===== src/rtl/mux_large_pkg.sv =====
// Shared types and defaults for the pipelined wide channel mux.
// Buffer occupancy states and the default payload layout.
package mux_large_pkg;

  localparam int DEF_WIDTH  = 8;
  localparam int DEF_NUM_CH = 10;
  localparam int DEF_SEL_W  = 4;

  typedef enum logic [1:0] {
    EMPTY = 2'd0,
    ONE   = 2'd1,
    TWO   = 2'd2
  } buf_state_e;

  typedef struct packed {
    logic [DEF_WIDTH-1:0] data;
    logic [DEF_SEL_W-1:0] ch;
    logic                 err;
  } payload_t;

endpackage


===== src/rtl/mux_large_if.sv =====
// Request/response bundle of the pipelined channel mux.
// master drives requests and out_ready; slave is the mux.
interface mux_large_if
  import mux_large_pkg::*;
#(
  parameter int WIDTH  = DEF_WIDTH,
  parameter int NUM_CH = DEF_NUM_CH,
  parameter int SEL_W  = DEF_SEL_W
);
  logic [NUM_CH*WIDTH-1:0] in_data;
  logic [SEL_W-1:0]        in_sel;
  logic                    mode;
  logic                    in_valid;
  logic                    in_ready;
  logic [WIDTH-1:0]        out_data;
  logic [SEL_W-1:0]        out_ch;
  logic                    out_err;
  logic                    out_valid;
  logic                    out_ready;

  modport master (
    output in_data, in_sel, mode, in_valid, out_ready,
    input  in_ready, out_data, out_ch, out_err, out_valid
  );

  modport slave (
    input  in_data, in_sel, mode, in_valid, out_ready,
    output in_ready, out_data, out_ch, out_err, out_valid
  );
endinterface


===== src/rtl/mux_skid_buf.sv =====
// Generic 2-entry valid/ready skid buffer, FIFO order.
// in_ready depends only on the state register.
module mux_skid_buf
  import mux_large_pkg::*;
#(
  parameter int DW = 8
) (
  input  logic          clk,
  input  logic          rst_n,
  input  logic [DW-1:0] in_data,
  input  logic          in_valid,
  output logic          in_ready,
  output logic [DW-1:0] out_data,
  output logic          out_valid,
  input  logic          out_ready
);
  buf_state_e    state;
  logic [DW-1:0] main_q;
  logic [DW-1:0] skid_q;
  logic          acc;
  logic          pop;

  assign in_ready  = (state != TWO);
  assign out_valid = (state != EMPTY);
  assign out_data  = main_q;
  assign acc       = in_valid & in_ready;
  assign pop       = out_valid & out_ready;

  always_ff @(posedge clk or negedge rst_n) begin
    if (!rst_n) begin
      state  <= EMPTY;
      main_q <= '0;
      skid_q <= '0;
    end else begin
      unique case (state)
        EMPTY: begin
          if (acc) begin
            main_q <= in_data;
            state  <= ONE;
          end
        end
        ONE: begin
          if (acc && !pop) begin
            skid_q <= in_data;
            state  <= TWO;
          end else if (acc) begin
            main_q <= in_data;
          end else if (pop) begin
            state <= EMPTY;
          end
        end
        TWO: begin
          if (pop) begin
            main_q <= skid_q;
            state  <= ONE;
          end
        end
        default: state <= EMPTY;
      endcase
    end
  end
endmodule


===== src/rtl/mux_large_pipe.sv =====
// NUM_CH x WIDTH channel mux with out-of-range fallback to ch0,
// round-robin scan mode and a registered skid-buffered output.
module mux_large_pipe
  import mux_large_pkg::*;
#(
  parameter int WIDTH  = DEF_WIDTH,
  parameter int NUM_CH = DEF_NUM_CH,
  parameter int SEL_W  = DEF_SEL_W
) (
  input  logic        clk,
  input  logic        rst_n,
  mux_large_if.slave  bus
);
  typedef struct packed {
    logic [WIDTH-1:0] data;
    logic [SEL_W-1:0] ch;
    logic             err;
  } pl_t;

  localparam int DW = $bits(pl_t);
  localparam logic [SEL_W:0]   NCH  = (SEL_W+1)'(NUM_CH);
  localparam logic [SEL_W-1:0] LAST = SEL_W'(NUM_CH - 1);

  logic [SEL_W-1:0] scan_ptr;
  logic [SEL_W-1:0] eff_sel;
  logic             err;
  logic [WIDTH-1:0] sel_data;
  logic             acc;
  pl_t              pl_in;
  pl_t              pl_out;
  logic [DW-1:0]    out_bits;

  assign eff_sel = bus.mode ? scan_ptr : bus.in_sel;
  assign err     = ({1'b0, eff_sel} >= NCH);
  assign acc     = bus.in_valid & bus.in_ready;

  // Default is ch0, which is also the out-of-range substitute
  always_comb begin
    sel_data = bus.in_data[WIDTH-1:0];
    for (int k = 1; k < NUM_CH; k++) begin
      if (eff_sel == SEL_W'(k))
        sel_data = bus.in_data[k*WIDTH +: WIDTH];
    end
  end

  assign pl_in.data = sel_data;
  assign pl_in.ch   = err ? '0 : eff_sel;
  assign pl_in.err  = err;

  always_ff @(posedge clk or negedge rst_n) begin
    if (!rst_n)
      scan_ptr <= '0;
    else if (!bus.mode)
      scan_ptr <= '0;
    else if (acc)
      scan_ptr <= (scan_ptr == LAST) ? '0 : scan_ptr + 1'b1;
  end

  mux_skid_buf #(.DW(DW)) u_buf (
    .clk       (clk),
    .rst_n     (rst_n),
    .in_data   (pl_in),
    .in_valid  (bus.in_valid),
    .in_ready  (bus.in_ready),
    .out_data  (out_bits),
    .out_valid (bus.out_valid),
    .out_ready (bus.out_ready)
  );

  assign pl_out       = pl_t'(out_bits);
  assign bus.out_data = pl_out.data;
  assign bus.out_ch   = pl_out.ch;
  assign bus.out_err  = pl_out.err;
endmodule


===== src/flat_wrapper.sv =====
// flat-port wrapper written by rule: the top's interface ports become plain ports
module mux_large_pipe_flat import mux_large_pkg::*;
#(
  parameter int WIDTH  = DEF_WIDTH,
  parameter int NUM_CH = DEF_NUM_CH,
  parameter int SEL_W  = DEF_SEL_W
)
  (clk, rst_n, bus_in_data, bus_in_sel, bus_mode, bus_in_valid, bus_out_ready, bus_in_ready, bus_out_data, bus_out_ch, bus_out_err, bus_out_valid);
  mux_large_if #(.WIDTH(WIDTH), .NUM_CH(NUM_CH), .SEL_W(SEL_W)) bus_i ();
  input  logic clk;
  input  logic rst_n;
  input wire logic [$bits(bus_i.in_data)-1:0] bus_in_data;
  input wire logic [$bits(bus_i.in_sel)-1:0] bus_in_sel;
  input wire logic [$bits(bus_i.mode)-1:0] bus_mode;
  input wire logic [$bits(bus_i.in_valid)-1:0] bus_in_valid;
  input wire logic [$bits(bus_i.out_ready)-1:0] bus_out_ready;
  output wire logic [$bits(bus_i.in_ready)-1:0] bus_in_ready;
  output wire logic [$bits(bus_i.out_data)-1:0] bus_out_data;
  output wire logic [$bits(bus_i.out_ch)-1:0] bus_out_ch;
  output wire logic [$bits(bus_i.out_err)-1:0] bus_out_err;
  output wire logic [$bits(bus_i.out_valid)-1:0] bus_out_valid;
  assign bus_i.in_data = bus_in_data;
  assign bus_i.in_sel = bus_in_sel;
  assign bus_i.mode = bus_mode;
  assign bus_i.in_valid = bus_in_valid;
  assign bus_i.out_ready = bus_out_ready;
  assign bus_in_ready = bus_i.in_ready;
  assign bus_out_data = bus_i.out_data;
  assign bus_out_ch = bus_i.out_ch;
  assign bus_out_err = bus_i.out_err;
  assign bus_out_valid = bus_i.out_valid;
  mux_large_pipe #(.WIDTH(WIDTH), .NUM_CH(NUM_CH), .SEL_W(SEL_W)) u_core (.clk(clk), .rst_n(rst_n), .bus(bus_i));
endmodule

===== config.mk =====
export PLATFORM = ihp-sg13g2
export DESIGN_NAME = mux_large_pipe_flat
export DESIGN_NICKNAME = d
export VERILOG_FILES = /design/src/rtl/mux_large_pkg.sv /design/src/rtl/mux_large_if.sv /design/src/rtl/mux_skid_buf.sv /design/src/rtl/mux_large_pipe.sv /design/src/flat_wrapper.sv
export SDC_FILE = /design/constraint.sdc
export NUM_CORES = 1
export LEC_CHECK = 0
export ABC_AREA = 1
export BUFFER_PORTS_ARGS = -buffer_cell sg13g2_buf_2
export CAP_MARGIN = 25
export CORE_ASPECT_RATIO = 2
export CORE_MARGIN = 20
export CORE_UTILIZATION = 30
export DETAILED_ROUTE_END_ITERATION = 6
export GPL_TIMING_DRIVEN = 1
export PLACE_DENSITY = 0.51
export SKIP_LAST_GASP = 1
export SYNTH_ARGS = -nofsm -noshare
export SYNTH_HDL_FRONTEND = slang
export SYNTH_SLANG_ARGS = --single-unit

===== constraint.sdc =====
create_clock -name clk -period 1.7 [get_ports clk]
set_clock_uncertainty 0.1 [all_clocks]
set_input_delay 0.51 -clock clk [delete_from_list [all_inputs] [get_ports clk]]
set_output_delay 0.51 -clock clk [all_outputs]
set_load 0.01 [all_outputs]

* Word level (Yosys, flattened, before mapping) *
Cells that the tools add are included.

word-level totals
  input bits = 89
  latch bits = 0
  memory bits (writable) = 0
  ROM bits = 0
  bits in registers = 32
  word-level logic and storage cells = 59
  output and inout bits = 15
  memories kept = 0

operators by class
  reduce and logical (&&, ||, !) cells = 8
  multiply operators = 0
  divide/modulo/power cells = 0
  add/subtract/negate cells = 1
  equality and inequality tests = 19
  shift-type cells = 0
  order comparisons = 1
  bitwise gates (word level) = 2
  multiplexer cells = 24

operators with widths
  cell                                                                      count
  8-bit 2-to-1 mux                                                          9
  13-bit 2-to-1 mux                                                         3
  13-bit one-hot mux with 3 select lines                                    1
  4-bit 2-to-1 mux                                                          5
  4-bit by 3-bit == test with 1-bit output (second input constant)          4
  4-bit == test (second input constant)                                     3
  2-bit 2-to-1 mux                                                          5
  4-bit by 2-bit == test with 1-bit output (second input constant)          2
  2-bit inequality test (second input constant)                             4
  3-bit inequality test (second input constant)                             2
  2-bit one-hot mux with 3 select lines                                     1
  4-bit by 1-bit adder with 4-bit output (second input constant)            1
  4-bit by 1-bit == test with 1-bit output (second input constant)          1
  4-bit greater-or-equal comparator (second input constant)                 1
  4-bit AND reduction                                                       1
  3-bit AND reduction                                                       1
  3-bit nonzero test                                                        1
  1-bit bitwise AND                                                         2
  2-bit by 1-bit == test with 1-bit output (second input constant)          1
  2-bit == test (second input constant)                                     1
  2-bit zero test                                                           1
  2-bit by 1-bit inequality test with 1-bit output (second input constant)  1
  2-bit AND reduction                                                       1
  2-bit nonzero test                                                        1
  other kinds (2)                                                           2

* Logic depth before layout (Yosys ltp) *
Gate-level depths: netlist (run 1).

  word-level depth = 14
  depth in mapped cells = 17
  gate-level depth less buffers = 17

* Cells and area by module *
From an unflattened synthesis (run 1), not the netlist that was laid out.

second synthesis, totals
  cells, all modules = 413
  area total of the unflattened synthesis = 4757.3 um^2

by module, submodules not included
  module          instances  cells an instance  sequential area each (um^2)  area an instance (um^2)
  mux_skid_buf    1          171                1371.7                       2536.5
  mux_large_pipe  1          242                196.0                        2220.8

* Least setup slack after synthesis (run 1) *
OpenSTA, ideal clock, no wires.

  kind = input port to flip-flop
  from = input bus_mode
  to = register u_core.u_buf.skid_q[11]
  stages on the path = 17
  path slack = 22 ps
  setup time = 130 ps
  path buffers = 1
  arrival = 1448 ps
  data required time = 1470 ps
  path through = inv_4 > nand2_2 > nand2_2 > nor2_2 > inv_2 > nor2_1 > buf_2 > a21oi_1 > nand2_1 > nand2_1 > nand2_1 > nand2_1 > nand2_1 > nand2b_1 > nand2_1 > nand2_1 > o21ai_1

on the way
  longest elaborated chain between the ends = 11

RTL lines
  what                                      line                  source
  start: declaration                        flat_wrapper.sv:14    input wire logic [$bits(bus_i.mode)-1:0] bus_mode;
  4-bit 2-to-1 mux *                        mux_large_pipe.sv:33  assign eff_sel = bus.mode ? scan_ptr : bus.in_sel;
  4-bit by 1-bit == test with 1-bit output  mux_large_pipe.sv:41  if (eff_sel == SEL_W'(k))
  8-bit 2-to-1 mux (8 in a row)             mux_large_pipe.sv:41
  8-bit 2-to-1 mux *                        mux_large_pipe.sv:41
  end signal: assignment                    mux_skid_buf.sv:44    skid_q <= in_data;
  end: declaration                          mux_skid_buf.sv:19    logic [DW-1:0] skid_q;

Mark *: on every way between the ends. The rest lies on a longest branch, timed or not.
A chain may end at the register's enable or synchronous reset.

* Worst setup path in the final report (run 1) *
  from = input bus_mode
  to = register u_core.u_buf.main_q[7], in the netlist u_core.u_buf.out_data[7]

on the way
  longest elaborated chain between the ends = 14

RTL lines
  what                                      line                                    source
  4-bit 2-to-1 mux *                        mux_large_pipe.sv:33
  4-bit by 1-bit == test with 1-bit output  mux_large_pipe.sv:41
  8-bit 2-to-1 mux (8 in a row)             mux_large_pipe.sv:41
  8-bit 2-to-1 mux *                        mux_large_pipe.sv:41
  13-bit 2-to-1 mux *                       mux_skid_buf.sv:37, mux_skid_buf.sv:46
  13-bit 2-to-1 mux                         mux_skid_buf.sv:43                      if (acc && !pop) begin
  13-bit one-hot mux with 3 select lines *  mux_skid_buf.sv:35                      unique case (state)
  end signal: assignment                    mux_skid_buf.sv:38                      main_q <= in_data;
  end signal: assignment                    mux_skid_buf.sv:47                      main_q <= in_data;
  end signal: assignment                    mux_skid_buf.sv:54                      main_q <= skid_q;
  end: declaration                          mux_skid_buf.sv:18                      logic [DW-1:0] main_q;

Mark *: on every way between the ends. The rest lies on a longest branch, timed or not. The select of a mux whose other input is x is not followed.

==> PnR_summary.wiki, run 1 <==
{| class="wikitable"
! Metric !! Value
|-
| Result of the run || complete, no violations
|-
| Buffers on Ports || 103
|-
| Slew at the pin closest to its max-slew limit || 0.264 ns
|-
| Post-synthesis net count || 464
|-
| Worst endpoint data arrival time || 1.64 ns
|-
| Ranking of synthesized cells by area || sg13g2_dfrbpq_1, sg13g2_nand2_1, sg13g2_a21oi_1, sg13g2_nand3_1, sg13g2_inv_1
|-
| GRT Resource Usage Total || 0.0667
|-
| Number of routed nets with antenna violations || 0
|-
| Grt ovf || 0
|-
| Final GP Congestion || 0.560
|-
| Power density over the cells || 422 nW/um^2
|-
| Worst Min Path Start || u_core.u_buf.out_data[7]$_DFFE_PN0P_
|-
| Required time worst endpoint || 1.65 ns
|-
| Clock tree from TritonCTS || done
|-
| Post-Synthesis Mean Instance Area || 12.0 um^2
|-
| Fraction of layout instances using a drive strength above 1 || 0.364
|-
| Worst Setup Slack post-DPL || -0.322 ns
|-
| Growth of design area from synthesis to finish || 44.0%
|-
| Filler cell count in the final layout || 966
|-
| Post-Syn Instances || 375
|-
| Initial standard-cell utilization of the core || 0.307
|-
| Layout Nets || 640
|-
| Total Metal3 wirelength after detailed routing || 5550 um
|-
| Final wirelength || 13,200 um
|-
| Startpoint of the worst setup timing path || bus_mode
|-
| Detailed-route wire length per cell || 24.1 um
|-
| Reported leakage power || 543 nW
|-
| Max-Slew Margin vs Limit || 0.895
|-
| Primary flip-flop cell chosen by synthesis mapping || sg13g2_dfrbpq_1
|-
| Total number of clock tree sinks || 32
|-
| Vias per Instance || 5.36
|-
| Setup violations, final || 0
|-
| First drt pass iteration count || 4
|-
| Root buffer cell || sg13g2_buf_8
|-
| Final antenna diode count || 0
|-
| Cell row count || 45
|-
| Unrepaired setup endpoints after global routing || yes
|-
| Top fanout value on the critical path || 7
|-
| Distinct cell type count after synthesis || 24
|-
| Final period utilization || 0.991
|-
| Overall via count from detail_route || 2,941
|-
| Num CTS Buffers || 9
|-
| Yosys warns || 1
|-
| I/O Pins || 104
|-
| Kind of start point of the critical path || primary input
|-
| H-Tree Depth || 3
|-
| Final Hold Violating Endpoints || 0
|-
| Initial antenna violation count || 0
|-
| Post-synthesis instance area || 4490 um^2
|-
| Top achievable clock speed || 594 MHz
|-
| Die span in y || 213 um
|-
| Number of max-fanout violations in the final report || 0
|-
| Post-DP HPWL || 11,200 um
|-
| Min cycle time layout || 1.68 ns
|-
| Final Slew Violations || 0
|-
| Pin count of the biggest net entering global routing || 9
|-
| First-pass GRT wire length || 19,400 um
|-
| Area share of the largest cell type after synthesis || 0.349
|-
| Clock Tree Buf Depth || 2
|-
| Die extent in x || 127 um
|-
| Critical path type || in -> reg
|-
| Core outline area || 14,600 um^2
|-
| Metal2 Wirelength || 7270 um
|-
| Kind of end point of the critical path || flip-flop
|-
| Worst slack on hold paths || 0.191 ns
|-
| Max-Cap Viols || 0
|-
| DRC viols || 0
|-
| Num tapcells || 0
|-
| Vias in the first global route || 2,985
|-
| Reg2Reg Launch Point || u_core.scan_ptr[0]$_DFFE_PN0P_
|-
| Total of hold buffers inserted after clock tree synthesis || 0
|-
| Count of state elements after synthesis || 32
|-
| Post-synth top area cell || sg13g2_dfrbpq_1
|-
| Post-layout power || 2.73 mW
|-
| Clock latency at the later pin of the worst-skew pair || 0.17 ns
|-
| Path class of the lowest-slack min-delay path || reg -> reg
|-
| Routed wire length on Metal4 || 405 um
|-
| Portion of the post-synthesis area used by sequential elements || 0.349
|-
| Initial drt markers || 101
|-
| Die Outline Area || 27,000 um^2
|-
| VDD IR max || 0.00929 V
|-
| Clock transition time at the flip-flop clock pins of the worst setup and hold paths || 0.03 ns
|-
| Final setup slack of the worst path || 0.0151 ns
|}
[final timing paths]
path                                                   endpoint  slack (ns)  cells after the start
max in group asynchronous  u_core.u_buf.out_data[0]$_DFFE_PN0P_        0.69                      2
hold reg to reg            u_core.u_buf.out_data[7]$_DFFE_PN0P_        0.19                      2
setup / recovery           u_core.u_buf.out_data[7]$_DFFE_PN0P_        0.02                     18
min in group asynchronous   u_core.u_buf.skid_q[12]$_DFFE_PN0P_        0.49                      1
setup reg to reg           u_core.u_buf.out_data[7]$_DFFE_PN0P_        0.19                     17
hold / removal             u_core.u_buf.out_data[7]$_DFFE_PN0P_        0.19                      2
[placed cells by master (no fill, tap or decap)]
cell	count
sg13g2_buf_16	1
sg13g2_xnor2_1	1
sg13g2_nand2_1	74
sg13g2_nor2_2	8
sg13g2_nand3_1	30
sg13g2_inv_4	1
sg13g2_buf_4	4
sg13g2_a221oi_1	1
sg13g2_buf_8	21
sg13g2_a22oi_1	4
sg13g2_a21oi_1	51
sg13g2_nand2b_1	16
sg13g2_buf_1	50
sg13g2_inv_8	1
sg13g2_a21oi_2	2
sg13g2_nand2_2	45
sg13g2_a21o_1	5
sg13g2_o21ai_1	14
sg13g2_mux2_1	11
sg13g2_inv_2	6
sg13g2_buf_2	111
sg13g2_dfrbpq_1	32
sg13g2_nor2_1	12
sg13g2_inv_1	43
sg13g2_nor4_1	1
sg13g2_xor2_1	1
sg13g2_nor2b_1	1
sg13g2_nor3_1	2
[where the power goes]
part / switching, mW / internal (mW) / total [mW]
Sequential: 0.0626 / 1.32 / 1.38
Clock: 0.215 / 0.387 / 0.603
Combinational: 0.393 / 0.350 / 0.744
Total: 0.671 / 2.06 / 2.73
[layout make-up]
type / count / area (um^2) / area share
Timing Repair Buffer: 178 / 1760 / 0.272
Sequential cell: 32 / 1570 / 0.242
Inverter: 51 / 307 / 0.0474
Clock buffer: 9 / 212 / 0.0328
Multi-Input combinational cell: 279 / 2630 / 0.406
[critical path, stage by stage]
cell and delay, ns:
sg13g2_buf_16 0.06, sg13g2_inv_8 0.03, sg13g2_nand2_2 0.05, sg13g2_nand2_2 0.06
sg13g2_buf_1 0.09, sg13g2_nand2_2 0.06, sg13g2_nor2_2 0.11, sg13g2_inv_4 0.07
sg13g2_nand3_1 0.05, sg13g2_nand3_1 0.13, sg13g2_nand2_1 0.08, sg13g2_nand2_2 0.05
sg13g2_nand2_2 0.03, sg13g2_nand2_2 0.05, sg13g2_nand2_2 0.04, sg13g2_nand3_1 0.07
sg13g2_nand2_1 0.05, sg13g2_nand2_1 0.04
[state kept, by name, indices dropped and copies added (netlist names)]
| signal | cells |
|---|---|
| u_core.scan_ptr | 4 |
| u_core.u_buf.skid_q | 13 |
| u_core.u_buf.out_data | 13 |
| u_core.u_buf.state | 2 |
[metrics by stage]
stage,utilization,setup TNS [ns],cell area (um^2),std cells
2_1_floorplan,-,0,4490,375
4_1_cts,0.426,0,6230,544
3_5_place_dp,0.405,-4.69,5920,530
6_report,0.443,0,6470,549
5_1_grt,0.443,-0.966,6470,549
3_3_place_gp,0.405,-4.36,5920,530
[logic make-up after synthesis]
family	share of synthesized area
AND/OR/NAND/NOR	0.345
AO/OA/AOI/OAI	0.162
buffers and inverters	0.0925
flip-flops	0.349
multiplexers	0.0444
XOR/XNOR	0.00646
[synth_stat cells, types with 6 or more instances]
cell / count
sg13g2_a21oi_1: 53
sg13g2_buf_1: 7
sg13g2_dfrbpq_1: 32
sg13g2_inv_1: 45
sg13g2_mux2_1: 11
sg13g2_nand2_1: 101
sg13g2_nand2_2: 18
sg13g2_nand2b_1: 16
sg13g2_nand3_1: 30
sg13g2_nor2_1: 14
sg13g2_nor2_2: 6
sg13g2_o21ai_1: 14
[per-layer routing]
metal   GRT usage  share of wire
Metal5          0              0
Metal4          0          0.031
Metal3     0.0982           0.42
Metal2      0.178           0.55
[repair_timing]
item                                    in CTS  in global routing
pin swaps                                    7                 21
cloned                                       0                  0
gates resized for setup                     12                 39
setup buffers                                5                  5
endpoints found under the setup margin      16                 16
Note: power is estimated with default switching activity, not from simulation.
==> run 2, diff against run 1 <==
PLACE_DENSITY = 0.49   (was 0.51)
clock period = 1.6 ns   (was 1.7 ns; I/O delays follow)
==> run 2 against run 1 <==
Compared with the run above: the run now ends with setup timing unresolved; sequential cell count is the same; non-clock buffer count is 5 higher; utilization is 0.51 points higher; count of clock-buffer cells in the layout unchanged; sequential share of layout area down 0.28 points; critical path type unchanged; highest routed layer is now Metal5.
==> PnR_summary.wiki, run 2 (synthesis results as in run 1) <==
{| class="wikitable"
! Metric !! Value
|-
| Result of the run || finished, violations left
|-
| Violations in the final reports || setup timing
|-
| DRC viols || 0 (unchanged)
|-
| Non-Filler Instances || 554 (+0.91%)
|-
| Final GP Congestion || 0.599 (+6.9%)
|-
| Initial standard-cell utilization of the core || 0.307 (unchanged)
|-
| Power density over the cells || 444 nW/um^2 (+5.0%)
|-
| Pin count of the biggest net entering global routing || 9 (unchanged)
|-
| Final standard cell utilization of the core || 0.448 (+0.00509)
|-
| Growth of design area from synthesis to finish || 45.6%
|-
| Critical path type || in -> reg
|-
| Vias per Instance || 5.24 (-2.1%)
|-
| Clock Tree Buf Depth || 2 (unchanged)
|-
| Max-Slew Margin vs Limit || 0.902 (+0.00726)
|-
| Most common library cell in the layout ignoring fill and taps || sg13g2_buf_2
|-
| Required time worst endpoint || 1.55 ns (-0.10 ns)
|-
| Final antenna diode count || 0 (unchanged)
|-
| Top fanout value on the critical path || 8 (+1)
|-
| Detailed-route wire length per cell || 23.7 um (-1.8%)
|-
| Clock transition time at the flip-flop clock pins of the worst setup and hold paths || 0.02 ns (about the same)
|-
| Overall via count from detail_route || 2,905 (-1.2%)
|-
| VDD IR max || 0.00521 V (-44%)
|-
| First-pass GRT wire length || 19,400 um (about the same)
|-
| Grt ovf || 0 (unchanged)
|-
| Net switching power || 0.701 mW (+4.5%)
|-
| Worst endpoint data arrival time || 1.60 ns (-0.04 ns)
|-
| Cell total after placement || 531 (+0.19%)
|-
| First drt pass iteration count || 4 (unchanged)
|-
| Cell row count || 45 (unchanged)
|-
| Core outline area || 14,600 um^2 (unchanged)
|-
| Final Slew Violations || 0 (unchanged)
|-
| Number of routed nets with antenna violations || 0 (unchanged)
|-
| Fraction of layout instances using a drive strength above 1 || 0.375 (+0.0112)
|-
| I/O Pins || 104 (unchanged)
|-
| Switching fraction of total power || 0.242 (-0.00406)
|-
| Kind of start point of the critical path || primary input
|-
| Final setup slack of the worst path || -0.0454 ns (-0.0605 ns)
|-
| Die span in y || 213 um (unchanged)
|-
| Sequential group share of total power || 0.507 (about the same)
|-
| Clock latency at the later pin of the worst-skew pair || 0.17 ns (about the same)
|-
| Commonest non-fill, non-tap cells in the layout || sg13g2_buf_2, sg13g2_nand2_1, sg13g2_buf_1
|-
| Clock tree from TritonCTS || done
|-
| Startpoint of the worst setup timing path || bus_mode
|-
| Post-layout power || 2.90 mW (+6.3%)
|-
| Die Outline Area || 27,000 um^2 (unchanged)
|-
| Combinational share of power || 0.276 (+0.004)
|-
| Vias in the first global route || 2,996 (+0.37%)
|-
| Num CTS Buffers || 9 (unchanged)
|-
| Die extent in x || 127 um (unchanged)
|-
| Layout Nets || 645 (+0.78%)
|-
| Setup violations, final || 14 (+14)
|-
| Unrepaired setup endpoints after global routing || yes
|-
| Final wirelength || 13,100 um (-0.88%)
|-
| Number of max-fanout violations in the final report || 0 (unchanged)
|-
| Total number of clock tree sinks || 32 (unchanged)
|-
| Reported leakage power || 536 nW (-1.4%)
|-
| Final period utilization || 1.03
|-
| Reg2Reg Launch Point || u_core.scan_ptr[0]$_DFFE_PN0P_
|-
| Num tapcells || 0 (unchanged)
|-
| Worst Min Path Start || u_core.u_buf.out_data[9]$_DFFE_PN0P_
|-
| Initial antenna violation count || 0 (unchanged)
|-
| Clock network power share || 0.217 (-0.004)
|-
| Initial drt markers || 90 (-11%)
|-
| Sum Neg Setup Slack || -0.297 ns (-0.297 ns)
|-
| Post-DP HPWL || 11,100 um (-0.37%)
|-
| GRT Resource Usage Total || 0.0672 (+0.000494)
|-
| Top achievable clock speed || 608 MHz
|-
| Internal power consumption || 2.20 mW (+6.8%)
|-
| Kind of end point of the critical path || flip-flop
|-
| Final Hold Violating Endpoints || 0 (unchanged)
|-
| Min cycle time layout || 1.65 ns
|-
| Buffers on Ports || 103 (unchanged)
|-
| Slew at the pin closest to its max-slew limit || 0.246 ns (-0.0182 ns)
|-
| Path class of the lowest-slack min-delay path || reg -> reg
|-
| Worst slack on hold paths || 0.190 ns (-0.000449 ns)
|-
| Max-Cap Viols || 0 (unchanged)
|-
| Root buffer cell || sg13g2_buf_8
|-
| H-Tree Depth || 3 (unchanged)
|}
## run 2: cell count changes in the layout (fill, tap and decap cells not counted)
cell / before / now
sg13g2_nand2_2: 45 / 47
sg13g2_buf_1: 50 / 53
sg13g2_a21oi_2: 2 / 4
sg13g2_inv_8: 1 / 0
sg13g2_inv_16: 0 / 1
sg13g2_buf_2: 111 / 115
sg13g2_inv_1: 43 / 41
sg13g2_inv_4: 1 / 3
sg13g2_a21oi_1: 51 / 49
sg13g2_nand2_1: 74 / 72
sg13g2_buf_4: 4 / 2
## run 2: layout make-up
type / instances / area, um^2
Fill cell: 990 / 8070
Multi-Input combinational cell: 279 / 2640
Timing Repair Buffer: 183 / 1790
Sequential cell: 32 / 1570
Inverter: 51 / 334
Clock buffer: 9 / 212
## run 2: routing by layer
layer | global-route usage | wire, um
Metal5 | 0 | 14
Metal4 | 0.00280 | 244
Metal3 | 0.0930 | 5260
Metal2 | 0.185 | 7590
## run 2: power groups by stage
stage                     Combinational (mW)  Clock [mW]  Sequential (mW)
final                                  0.800       0.631             1.47
after global routing                   0.892       0.676             1.49
after CTS                              0.778       0.641             1.48
after detailed placement               0.740           0             1.48
after global placement                 0.739           0             1.48
after floorplan                        0.392           0             1.49
## run 2: what timing repair did
action                     in CTS  in global routing
setup buffers                  14                  2
setup endpoints to repair      16                 17
pin swaps                      15                 11
gates resized for setup        25                 24
hold buffers                    0                  0
## run 2: worst max-delay path: stages
cell and delay, ns:
sg13g2_buf_16 0.07, sg13g2_inv_16 0.03, sg13g2_nand2_2 0.05, sg13g2_nand2_2 0.06, sg13g2_buf_8 0.08, sg13g2_nand2_2 0.05
sg13g2_nor2_2 0.13, sg13g2_inv_4 0.08, sg13g2_nand3_1 0.06, sg13g2_nand3_1 0.11, sg13g2_nand2_1 0.06, sg13g2_nand2_1 0.06
sg13g2_nand2_2 0.04, sg13g2_nand2_2 0.04, sg13g2_nand2_2 0.04, sg13g2_nand3_1 0.07, sg13g2_nand2_1 0.05, sg13g2_nand2_1 0.04
## run 2: worst paths after layout
check	depth (start not counted)	slack, ns	to
max	18	-0.05	u_core.u_buf.out_data[10]$_DFFE_PN0P_
min	2	0.19	u_core.u_buf.out_data[9]$_DFFE_PN0P_
max reg2reg	18	0.11	u_core.u_buf.out_data[8]$_DFFE_PN0P_
min reg2reg	2	0.19	u_core.u_buf.out_data[9]$_DFFE_PN0P_
max in group asynchronous	2	0.64	u_core.u_buf.out_data[2]$_DFFE_PN0P_
min in group asynchronous	1	0.44	u_core.u_buf.out_data[5]$_DFFE_PN0P_
## run 2: metrics by stage
stage | worst slack, ns | cell area, um^2
floorplan | -0.0415 | 4520
global placement | -0.399 | 5950
detailed placement | -0.404 | 5950
CTS | -0.0268 | 6420
global route | -0.162 | 6540
finish | -0.0454 | 6540
==> run 3, diff against run 2 <==
CTS_BUF_LIST = sg13g2_buf_4   (was unset)
==> run 3 against run 2 <==
Compared with the run above: the flow now finishes without violations; register-to-register slack is essentially flat; wire length shrank 0.29%; clock power shrank 38%; hold slack gained 0.0032 ns; sequential cell count is the same; fmax grew 4.2%; count of clock-buffer cells in the layout is the same; critical path depth shrank 2; critical endpoint is now u_core.u_buf.out_data[7]$_DFFE_PN0P_; largest cell class unchanged; highest routed layer is now Metal4.
==> PnR_summary.wiki, run 3 (synthesis results as in run 1) <==
{| class="wikitable"
! Metric !! Value
|-
| Clock latency at the later pin of the worst-skew pair || 0.23 ns (+0.06 ns)
|-
| Final antenna diode count || 0 (unchanged)
|-
| Max-Slew Margin vs Limit || 0.900 (-0.00149)
|-
| Reported leakage power || 538 nW (+0.54%)
|-
| Top fanout value on the critical path || 6 (-2)
|-
| I/O Pins || 104 (unchanged)
|-
| Most common library cell in the layout ignoring fill and taps || sg13g2_buf_2
|-
| Final setup slack of the worst path || 0.0202 ns (+0.0656 ns)
|-
| Required time worst endpoint || 1.61 ns (+0.06 ns)
|-
| Clock transition time at the flip-flop clock pins of the worst setup and hold paths || 0.04 ns (+0.02 ns)
|-
| Root buffer cell || sg13g2_buf_4
|-
| Buffers on Ports || 103 (unchanged)
|-
| Growth of design area from synthesis to finish || 42.5%
|-
| Vias per Instance || 5.25 (about the same)
|-
| Die span in y || 213 um (unchanged)
|-
| Clock tree from TritonCTS || done
|-
| Final Hold Violating Endpoints || 0 (unchanged)
|-
| Initial standard-cell utilization of the core || 0.307 (unchanged)
|-
| Total area of multi-input combinational cells || 2650 um^2 (+0.34%)
|-
| Final wirelength || 13,100 um (-0.29%)
|-
| Layout Nets || 644 (-0.16%)
|-
| Num tapcells || 0 (unchanged)
|-
| Slew at the pin closest to its max-slew limit || 0.250 ns (+0.00375 ns)
|-
| Critical path type || in -> reg
|-
| Commonest non-fill, non-tap cells in the layout || sg13g2_buf_2, sg13g2_nand2_1, sg13g2_nand2_2, sg13g2_buf_1, sg13g2_a21oi_1
|-
| Grt ovf || 0 (unchanged)
|-
| Crit-path cells || buf_16, nand2_2, nand2_2, nor2_2, buf_1, nand3_1, nand3_1, nand3_1, nand2_1, nand2_2, nand2_2, nand2_2, nand2_2, nand3_1, nand2_1, nand2_1
|-
| Final Slew Violations || 0 (unchanged)
|-
| Vias in the first global route || 2,937 (-2.0%)
|-
| Min cycle time layout || 1.58 ns (-0.0656 ns)
|-
| Library cell contributing the largest single delay on the critical path || sg13g2_nand3_1
|-
| Worst endpoint data arrival time || 1.59 ns (about the same)
|-
| Kind of end point of the critical path || flip-flop
|-
| Overall via count from detail_route || 2,901 (-0.14%)
|-
| Kind of start point of the critical path || primary input
|-
| Die Outline Area || 27,000 um^2 (unchanged)
|-
| Num CTS Buffers || 9 (unchanged)
|-
| Die extent in x || 127 um (unchanged)
|-
| Top achievable clock speed || 633 MHz (+4.2%)
|-
| H-Tree Depth || 3 (unchanged)
|-
| Filler cell count in the final layout || 1,002 (+1.2%)
|-
| Post-DP HPWL || 11,100 um (unchanged)
|-
| Setup violations, final || 0 (-14)
|-
| Path class of the lowest-slack min-delay path || reg -> reg
|-
| Cell row count || 45 (unchanged)
|-
| Final period utilization || 0.987 (-0.0410)
|-
| Most Frequent Cell on Critical Path || sg13g2_nand2_2
|-
| Clock Tree Buf Depth || 2 (unchanged)
|-
| Core outline area || 14,600 um^2 (unchanged)
|-
| Combined flip-flop and latch cell area || 1570 um^2 (unchanged)
|-
| GRT Resource Usage Total || 0.0663 (-0.000873)
|-
| Fraction of layout instances using a drive strength above 1 || 0.376 (+0.000679)
|-
| DRC viols || 0 (unchanged)
|-
| Unrepaired setup endpoints after global routing || yes
|-
| VDD IR max || 0.00705 V (+35%)
|-
| Detailed-route wire length per cell || 23.6 um (-0.11%)
|-
| Max-Cap Viols || 0 (unchanged)
|-
| Maximum single-stage delay on the critical path || 0.17 ns (+0.04 ns)
|-
| Total number of clock tree sinks || 32 (unchanged)
|-
| Result of the run || complete, no violations
|-
| Final GP Congestion || 0.599 (unchanged)
|-
| Pin count of the biggest net entering global routing || 9 (unchanged)
|-
| CP delay by family, top || simple AND/OR/NAND/NOR gates
|-
| First-pass GRT wire length || 19,100 um (-1.5%)
|-
| Final standard cell utilization of the core || 0.438 (-0.00968)
|-
| Initial antenna violation count || 0 (unchanged)
|-
| Worst path bufs/invs || 2 (-2)
|-
| Number of routed nets with antenna violations || 0 (unchanged)
|-
| Total of hold buffers inserted after clock tree synthesis || 0 (unchanged)
|-
| Power density over the cells || 413 nW/um^2 (-6.8%)
|-
| Worst Setup Slack post-DPL || -0.404 ns (unchanged)
|-
| First drt pass iteration count || 4 (unchanged)
|-
| Number of max-fanout violations in the final report || 0 (unchanged)
|-
| Sum Neg Setup Slack || 0 ns (+0.297 ns)
|-
| Initial drt markers || 143 (+59%)
|}
## run 3: changes by cell type in the layout (fill, tap and decap cells not counted), sizes merged
cell  before  now
buf      192  191
## run 3: worst paths after layout
kind | slack (ns) | cells past startpoint | startpoint | to
setup / recovery | 0.02 | 16 | bus_mode | u_core.u_buf.out_data[7]$_DFFE_PN0P_
hold / removal | 0.19 | 2 | u_core.u_buf.out_data[7]$_DFFE_PN0P_ | u_core.u_buf.out_data[7]$_DFFE_PN0P_
min in group asynchronous | 0.39 | 1 | rst_n | u_core.u_buf.out_data[5]$_DFFE_PN0P_
hold reg to reg | 0.19 | 2 | u_core.u_buf.out_data[7]$_DFFE_PN0P_ | u_core.u_buf.out_data[7]$_DFFE_PN0P_
max in group asynchronous | 0.69 | 2 | rst_n | u_core.u_buf.out_data[2]$_DFFE_PN0P_
setup reg to reg | 0.11 | 16 | u_core.scan_ptr[0]$_DFFE_PN0P_ | u_core.u_buf.out_data[7]$_DFFE_PN0P_
## run 3: cell type report
cell class              instances  area share
multi-input cells             279       0.414
repair buffers                182       0.270
flip-flops and latches         32       0.245
inverters                      51      0.0507
clock buffers                   9      0.0204
## run 3: per-layer routing
layer,wire (um),track usage
Metal2,7330,0.184
Metal3,5270,0.0926
Metal4,468,0
Metal5,0,0
## run 3: power by group
group	internal [mW]	switching, mW
logic	0.374	0.412
clock network	0.205	0.188
registers	1.40	0.0656
total	1.98	0.666
## run 3: worst reg2reg max path, delay by kind of cell, from the launching register on
family / cells / stage delay (ns)
buf+inv: 2 / 0.16
flops: 1 / 0.20
simple gates: 14 / 0.91
## run 3: stage by stage
stage,cells,cell area [um^2],hold slack [ns],power (mW)
after floorplan,375,4520,0.180,1.88
after global placement,531,5950,0.181,2.22
after detailed placement,531,5950,0.185,2.22
after CTS,545,6150,0.198,2.63
after global routing,553,6400,0.209,2.80
final,553,6400,0.193,2.65
## run 3: timing repair
action                                  4_1_cts  5_1_grt
gates cloned                                  0        0
setup buffers                                 5        8
hold endpoints to repair                      0        0
endpoints found under the setup margin       16       16
pin swaps                                     5       18
gates resized for setup                       3       43
